[src/rtl/xillybus_stream_hub_pkg.sv]
// Shared definitions for the Xillybus stream hub.
// Contents:
//   DEF_*        default parameter values for the hub and its FIFOs
//   eof_state_t  state encoding of the read-channel end-of-frame FSM
//   clog2        pointer-width helper usable in constant expressions
package xillybus_hub_pkg;

    localparam int DEF_W     = 32;
    localparam int DEF_N_WR  = 2;
    localparam int DEF_DEPTH = 16;
    localparam int DEF_CNT_W = 16;

    typedef enum logic [1:0] {
        EOF_IDLE  = 2'd0,
        EOF_COUNT = 2'd1,
        EOF_SENT  = 2'd2
    } eof_state_t;

    function automatic int clog2(input int value);
        int r;
        r = 0;
        while ((1 << r) < value) r++;
        return r;
    endfunction

endpackage

[src/rtl/xillybus_stream_hub_fifo.sv]
// stream_fifo: generic synchronous FIFO with first-word-fall-through output.
// Ports:
//   clk, rst     rising-edge clock, asynchronous active-high reset
//   flush        empties the FIFO at the next edge (wins over push/pop)
//   push         write request; ignored while full
//   push_data    word written on an accepted push
//   pop          read request; ignored while empty
//   head         oldest stored word, forced to zero while empty
//   count        number of stored words, 0..DEPTH
module stream_fifo
    import xillybus_hub_pkg::*;
#(
    parameter int W     = DEF_W,
    parameter int DEPTH = DEF_DEPTH
) (
    input  logic                  clk,
    input  logic                  rst,
    input  logic                  flush,
    input  logic                  push,
    input  logic [W-1:0]          push_data,
    input  logic                  pop,
    output logic [W-1:0]          head,
    output logic [clog2(DEPTH):0] count
);

    localparam int AW = clog2(DEPTH);
    localparam logic [AW:0] FULL_CNT = (AW+1)'(DEPTH);

    logic [W-1:0]  mem [DEPTH];
    logic [AW-1:0] wr_ptr;
    logic [AW-1:0] rd_ptr;
    logic          do_push;
    logic          do_pop;

    assign do_push = push && (count != FULL_CNT);
    assign do_pop  = pop && (count != '0);

    // Storage carries no reset; head is masked while empty instead.
    always_ff @(posedge clk) begin
        if (do_push) mem[wr_ptr] <= push_data;
    end

    // DEPTH is a power of two, so pointers wrap by plain overflow.
    always_ff @(posedge clk or posedge rst) begin
        if (rst) begin
            wr_ptr <= '0;
            rd_ptr <= '0;
            count  <= '0;
        end else if (flush) begin
            wr_ptr <= '0;
            rd_ptr <= '0;
            count  <= '0;
        end else begin
            if (do_push) wr_ptr <= wr_ptr + 1'b1;
            if (do_pop)  rd_ptr <= rd_ptr + 1'b1;
            case ({do_push, do_pop})
                2'b10:   count <= count + 1'b1;
                2'b01:   count <= count - 1'b1;
                default: count <= count;
            endcase
        end
    end

    assign head = (count == '0) ? '0 : mem[rd_ptr];

endmodule

[src/rtl/xillybus_stream_hub.sv]
// xillybus_stream_hub: buffering hub between Xillybus FIFO ports and the core.
// Ports:
//   bus_clk, bus_rst        clock, asynchronous active-high reset
//   wr_wren/wr_data/wr_open host write channels (N_WR of them), wr_full back-pressure
//   m_valid/m_data/m_ready  core-side drain of each write channel (FWFT)
//   s_valid/s_data/s_ready  core results into the read FIFO
//   rd_rden/rd_data/rd_empty host read channel, rd_data registered
//   rd_eof/rd_open          end-of-frame flag and read file open
//   cfg_frame_len           words per read frame, 0 disables EOF
//   status_ovf              sticky per-channel drop flags
//   dbg_eof_state           current state of the EOF FSM
//
// Handshake: on m_* and s_* a word moves on every rising edge where valid and
// ready are both high; valid never waits for ready, and a producer keeps its
// word stable until it is taken. wr_wren/rd_rden are Xillybus strobes and act
// only when the FIFO can accept or supply a word.
module xillybus_stream_hub
    import xillybus_hub_pkg::*;
#(
    parameter int W     = DEF_W,
    parameter int N_WR  = DEF_N_WR,
    parameter int DEPTH = DEF_DEPTH,
    parameter int CNT_W = DEF_CNT_W
) (
    input  logic              bus_clk,
    input  logic              bus_rst,
    input  logic [N_WR-1:0]   wr_wren,
    input  logic [N_WR*W-1:0] wr_data,
    input  logic [N_WR-1:0]   wr_open,
    output logic [N_WR-1:0]   wr_full,
    output logic [N_WR-1:0]   m_valid,
    output logic [N_WR*W-1:0] m_data,
    input  logic [N_WR-1:0]   m_ready,
    input  logic              s_valid,
    input  logic [W-1:0]      s_data,
    output logic              s_ready,
    input  logic              rd_rden,
    output logic [W-1:0]      rd_data,
    output logic              rd_empty,
    output logic              rd_eof,
    input  logic              rd_open,
    input  logic [CNT_W-1:0]  cfg_frame_len,
    output logic [N_WR-1:0]   status_ovf,
    output eof_state_t        dbg_eof_state
);

    localparam int AW = clog2(DEPTH);
    localparam logic [AW:0] FULL_CNT = (AW+1)'(DEPTH);

    logic [AW:0]      wr_count [N_WR];
    logic [N_WR-1:0]  wr_open_q;
    logic [AW:0]      rd_count;
    logic [W-1:0]     rd_head;
    logic             rd_pop;
    logic [CNT_W-1:0] sent_cnt;
    eof_state_t       eof_state;

    // Write channels: a closed channel is held flushed.
    for (genvar i = 0; i < N_WR; i++) begin : g_wr
        stream_fifo #(.W(W), .DEPTH(DEPTH)) u_fifo (
            .clk       (bus_clk),
            .rst       (bus_rst),
            .flush     (!wr_open[i]),
            .push      (wr_wren[i] && wr_open[i]),
            .push_data (wr_data[i*W +: W]),
            .pop       (m_ready[i]),
            .head      (m_data[i*W +: W]),
            .count     (wr_count[i])
        );
        assign wr_full[i] = (wr_count[i] == FULL_CNT);
        assign m_valid[i] = (wr_count[i] != '0);
    end

    // Drops set the flag; a reopen clears it. A drop cannot coincide with a
    // reopen because the channel is empty after being closed.
    always_ff @(posedge bus_clk or posedge bus_rst) begin
        if (bus_rst) begin
            wr_open_q  <= '0;
            status_ovf <= '0;
        end else begin
            wr_open_q  <= wr_open;
            status_ovf <= (status_ovf & ~(wr_open & ~wr_open_q))
                        | (wr_wren & (~wr_open | wr_full));
        end
    end

    // Read path. s_ready is masked during reset so the core sees no credit.
    assign s_ready  = rd_open && !bus_rst && (rd_count != FULL_CNT);
    assign rd_empty = (rd_count == '0);
    assign rd_pop   = rd_rden && rd_open && !rd_empty;

    stream_fifo #(.W(W), .DEPTH(DEPTH)) u_rd_fifo (
        .clk       (bus_clk),
        .rst       (bus_rst),
        .flush     (!rd_open),
        .push      (s_valid && s_ready),
        .push_data (s_data),
        .pop       (rd_pop),
        .head      (rd_head),
        .count     (rd_count)
    );

    always_ff @(posedge bus_clk or posedge bus_rst) begin
        if (bus_rst)     rd_data <= '0;
        else if (rd_pop) rd_data <= rd_head;
    end

    // EOF FSM: counts words handed to the host; EOF latches once the whole
    // frame has been read and nothing is left buffered, until the file closes.
    always_ff @(posedge bus_clk or posedge bus_rst) begin
        if (bus_rst) begin
            eof_state <= EOF_IDLE;
            sent_cnt  <= '0;
            rd_eof    <= 1'b0;
        end else if (!rd_open) begin
            eof_state <= EOF_IDLE;
            sent_cnt  <= '0;
            rd_eof    <= 1'b0;
        end else begin
            if (rd_pop) sent_cnt <= sent_cnt + 1'b1;
            case (eof_state)
                EOF_IDLE: eof_state <= EOF_COUNT;
                EOF_COUNT: begin
                    if ((cfg_frame_len != '0) && (sent_cnt == cfg_frame_len) && rd_empty) begin
                        eof_state <= EOF_SENT;
                        rd_eof    <= 1'b1;
                    end
                end
                EOF_SENT: rd_eof <= 1'b1;
                default:  eof_state <= EOF_IDLE;
            endcase
        end
    end

    assign dbg_eof_state = eof_state;

endmodule
[config.mk]
export PLATFORM = ihp-sg13g2
export DESIGN_NAME = xillybus_stream_hub
export DESIGN_NICKNAME = d
export VERILOG_FILES = /design/src/rtl/xillybus_stream_hub_pkg.sv /design/src/rtl/xillybus_stream_hub_fifo.sv /design/src/rtl/xillybus_stream_hub.sv
export SDC_FILE = /design/constraint.sdc
export NUM_CORES = 2
export LEC_CHECK = 0
export BUFFER_PORTS_ARGS = -buffer_cell sg13g2_buf_2
export CELL_PAD_IN_SITES_DETAIL_PLACEMENT = 0
export CELL_PAD_IN_SITES_GLOBAL_PLACEMENT = 1
export CORE_UTILIZATION = 54
export DETAILED_ROUTE_END_ITERATION = 10
export PLACE_DENSITY_LB_ADDON = 0.1
export SETUP_SLACK_MARGIN = 0.4
export SYNTH_ARGS = -nofsm -noshare
export SYNTH_HDL_FRONTEND = slang
export SYNTH_SLANG_ARGS = --single-unit
[constraint.sdc]
create_clock -name bus_clk -period 2.55 [get_ports bus_clk]
set_input_delay 0.1275 -clock bus_clk [delete_from_list [all_inputs] [get_ports bus_clk]]
set_output_delay 0.1275 -clock bus_clk [all_outputs]
set_load 0.01 [all_outputs]
==> impl_metrics.json <==
{
  "status": "finished, violations left",
  "violations": "max-fanout violations",
  "seq_area_frac_synth_pct": 57.3,
  "ys_ff_latch": 1630,
  "vias": 42105,
  "start_kind": "register",
  "timing_hold_violations_final": 0,
  "r2r-start": "g_wr[0].u_fifo.count[2]",
  "routedWlPerCell_um": 35.1,
  "firstDrtPassIters": 4,
  "crit_fanout": 8,
  "clkTransAtPathRegs_ns": 0.03,
  "ant_nets": 0,
  "fin_crit_ns": 2.18,
  "leakage_nw": 6900,
  "crit_path_end_kind": "register",
  "hold_class": "input port to register",
  "place_congestion": 0.490,
  "r2r_cells": 7,
  "synthCells": 4802,
  "grt.total_usage_pct": 10.6,
  "drt_iter0_drc": 1669,
  "crit_type": "register to register",
  "antenna_cells": 0,
  "initial_core_util_pct": 54.6,
  "cts-htree-levels": 5,
  "mostFrequentLayoutCell": "dfrbpq_1",
  "numCtsBuffers": 253,
  "startpoint": "g_wr[0].u_fifo.count[2]",
  "num_tap_cells": 0,
  "finalSetupTns_ns": 0,
  "p_per_area_nw_per_um2": 441,
  "critical_path.cell_chain": "buf_1 -> nor4_2 -> a21oi_1 -> nand3_1 -> nor2_1 -> buf_2 -> mux2_1",
  "worstPathArrival_ns": 2.50,
  "vdd.ir_drop.worst_mv": 15.4,
  "die_h_um": 543,
  "grt_pass1_wl_mm": 369,
  "cts_tree": "built",
  "final_cell_mix": "1622 x dfrbpq_1, 1586 x mux2_1, 1536 x tiehi, 512 x buf_1, 469 x mux4_1",
  "dp_hpwl_mm": 181,
  "insertion_delay_ns": 0.45,
  "fp.coreArea_um2": 255000,
  "grt_pass1_vias": 47391,
  "ioPinCount": 230,
  "wirelength_mm": 247,
  "num_rows": 133,
  "drv_fanout": 1,
  "drv_cap": 0,
  "yosys_warnings": 1,
  "synth_ff_type": "dfrbpq_1",
  "slowest_stage": "nor2_1",
  "grt_max_degree": 17,
  "layout-drive-gt1-share_pct": 10.1,
  "min_from": "cfg_frame_len[7]",
  "num-nets-final": 7158,
  "setup_viol": 0,
  "rsz0062_at_grt": "true",
  "die_w_um": 543,
  "period_share_pct": 85.5,
  "final_util_pct": 64.5,
  "worstHoldPathCells": 6,
  "synthesis.area_um2": 139000,
  "clock_skew_ns": 0.0212,
  "route.detailed.drc": 0,
  "numPortBuffers": 229,
  "clockBufferDepth": 4,
  "required_ns": 2.87,
  "vias_per_cell": 5.98,
  "max_stage_delay_ns": 0.54,
  "die_area_um2": 295000,
  "worstMarginPinSlew_ns": 0.692,
  "fmax_ghz": 0.459,
  "grt-ovfl-total": 0,
  "area_delta_synth_final_pct": 18.1,
  "max_slew_margin_pct": 72.4,
  "ys_types": 35,
  "clockRootBuffer": "buf_16",
  "syn_avg_cell_area_um2": 29.0,
  "numClockSinks": 1630,
  "antenna_found_initial": 4,
  "slew_violations": 0
}
cells in the mapped netlist, types with 18 or more instances:
| library cell | count | area [µm²] |
|---|---|---|
| dfrbpq_1 | 1630 | 79900 |
| mux2_1 | 1586 | 28800 |
| mux4_1 | 469 | 17900 |
| buf_1 | 304 | 2210 |
| buf_8 | 130 | 3070 |
| buf_2 | 93 | 844 |
| nor2_1 | 78 | 566 |
| and2_1 | 69 | 626 |
| buf_4 | 55 | 798 |
| nand2_1 | 46 | 334 |
| nand3_1 | 34 | 308 |
| a21oi_1 | 31 | 281 |
| nand4_1 | 30 | 327 |
| xor2_1 | 29 | 421 |
| inv_1 | 28 | 152 |
| nor2b_1 | 26 | 236 |
| xnor2_1 | 24 | 348 |
| a221oi_1 | 21 | 305 |
| buf_16 | 19 | 862 |
| nor3_1 | 18 | 163 |
| o21ai_1 | 18 | 163 |
power breakdown:
| group | total (mW) | switching, mW | internal [mW] |
|---|---|---|---|
| clock network | 22.8 | 7.72 | 15.1 |
| registers | 38.0 | 0.767 | 37.2 |
| logic | 11.6 | 4.37 | 7.28 |
| total | 72.5 | 12.9 | 59.6 |
cell families after synthesis:
logic type	synth area share, %
buf+inv	5.69
simple gates	2.31
flops	57.3
other cells	0.00521
mux	33.5
compound gates	0.628
xor+xnor	0.552
path summary, 6_finish.rpt:
path | end | slack (ns)
max | g_wr[0].u_fifo.mem[15][23] | 0.37
min in group asynchronous | rd_data[7] | 0.18
max reg2reg | g_wr[0].u_fifo.mem[15][23] | 0.37
min | dbg_eof_state[1] | 0.14
max in group asynchronous | u_rd_fifo.rd_ptr[3] | 1.72
min reg2reg | g_wr[1].u_fifo.mem[1][12] | 0.31
registers in the layout, indices dropped and copies added (netlist names), 2 cells and up:
| signal | cells |
|---|---|
| u_rd_fifo.wr_ptr | 4 |
| rd_data | 32 |
| u_rd_fifo.count | 5 |
| g_wr.u_fifo.count | 10 |
| g_wr.u_fifo.wr_ptr | 8 |
| u_rd_fifo.mem | 512 |
| sent_cnt | 16 |
| g_wr.u_fifo.rd_ptr | 8 |
| u_rd_fifo.rd_ptr | 4 |
| status_ovf | 2 |
| dbg_eof_state | 2 |
| wr_open_q | 2 |
| g_wr.u_fifo.mem | 1024 |
routing by layer:
layer,track usage [%],part of all wire (%),up-vias,wire [µm]
Metal4,0.0126,0.70,8,1730
Metal3,18.5,47,251,117000
Metal2,24.5,52,19502,128000
Metal1,-,-,22344,-
Metal5,0,0.022,-,55
worst max-delay path: cells and delay by family, from the launching register on:
family,cells,cell delay [ns]
AOI/OAI and AO/OA,1,0.28
buffers and inverters,2,0.47
DFF,1,0.18
muxes,1,0.19
and+or+nand+nor,3,0.92
final cells by class:
class	count	area, µm²
Timing Repair Buffer	1044	9730
Clock inverter	1	7.26
Clock buffer	265	12000
Multi-Input combinational cell	2542	51500
Fill cell	11088	90600
Tie cell	1536	11100
Sequential cell	1630	79900
Inverter	28	152
through the flow:
step / cells / hold WS, ns / worst slack (ns) / power, mW / instance area, µm²
detailed placement: 6659 / 0.309 / 0.326 / 49.8 / 150000
global placement: 6659 / 0.305 / 0.410 / 49.7 / 150000
CTS: 7040 / 0.0181 / 0.374 / 72.7 / 164000
floorplan: 6337 / 0.160 / 0.517 / 47.1 / 150000
finish: 7046 / 0.145 / 0.370 / 72.5 / 164000
global route: 7046 / 0.0700 / 0.227 / 74.4 / 164000
repair_timing:
item	4_1_cts	5_1_grt
setup buffers	6	6
gates resized for setup	63	33
cloned	0	0
hold buffers	109	0
endpoints found under the hold margin	929	0
endpoints found under the setup margin	72	165
pin swaps	7	5
Power figures use the tool's default switching activity.
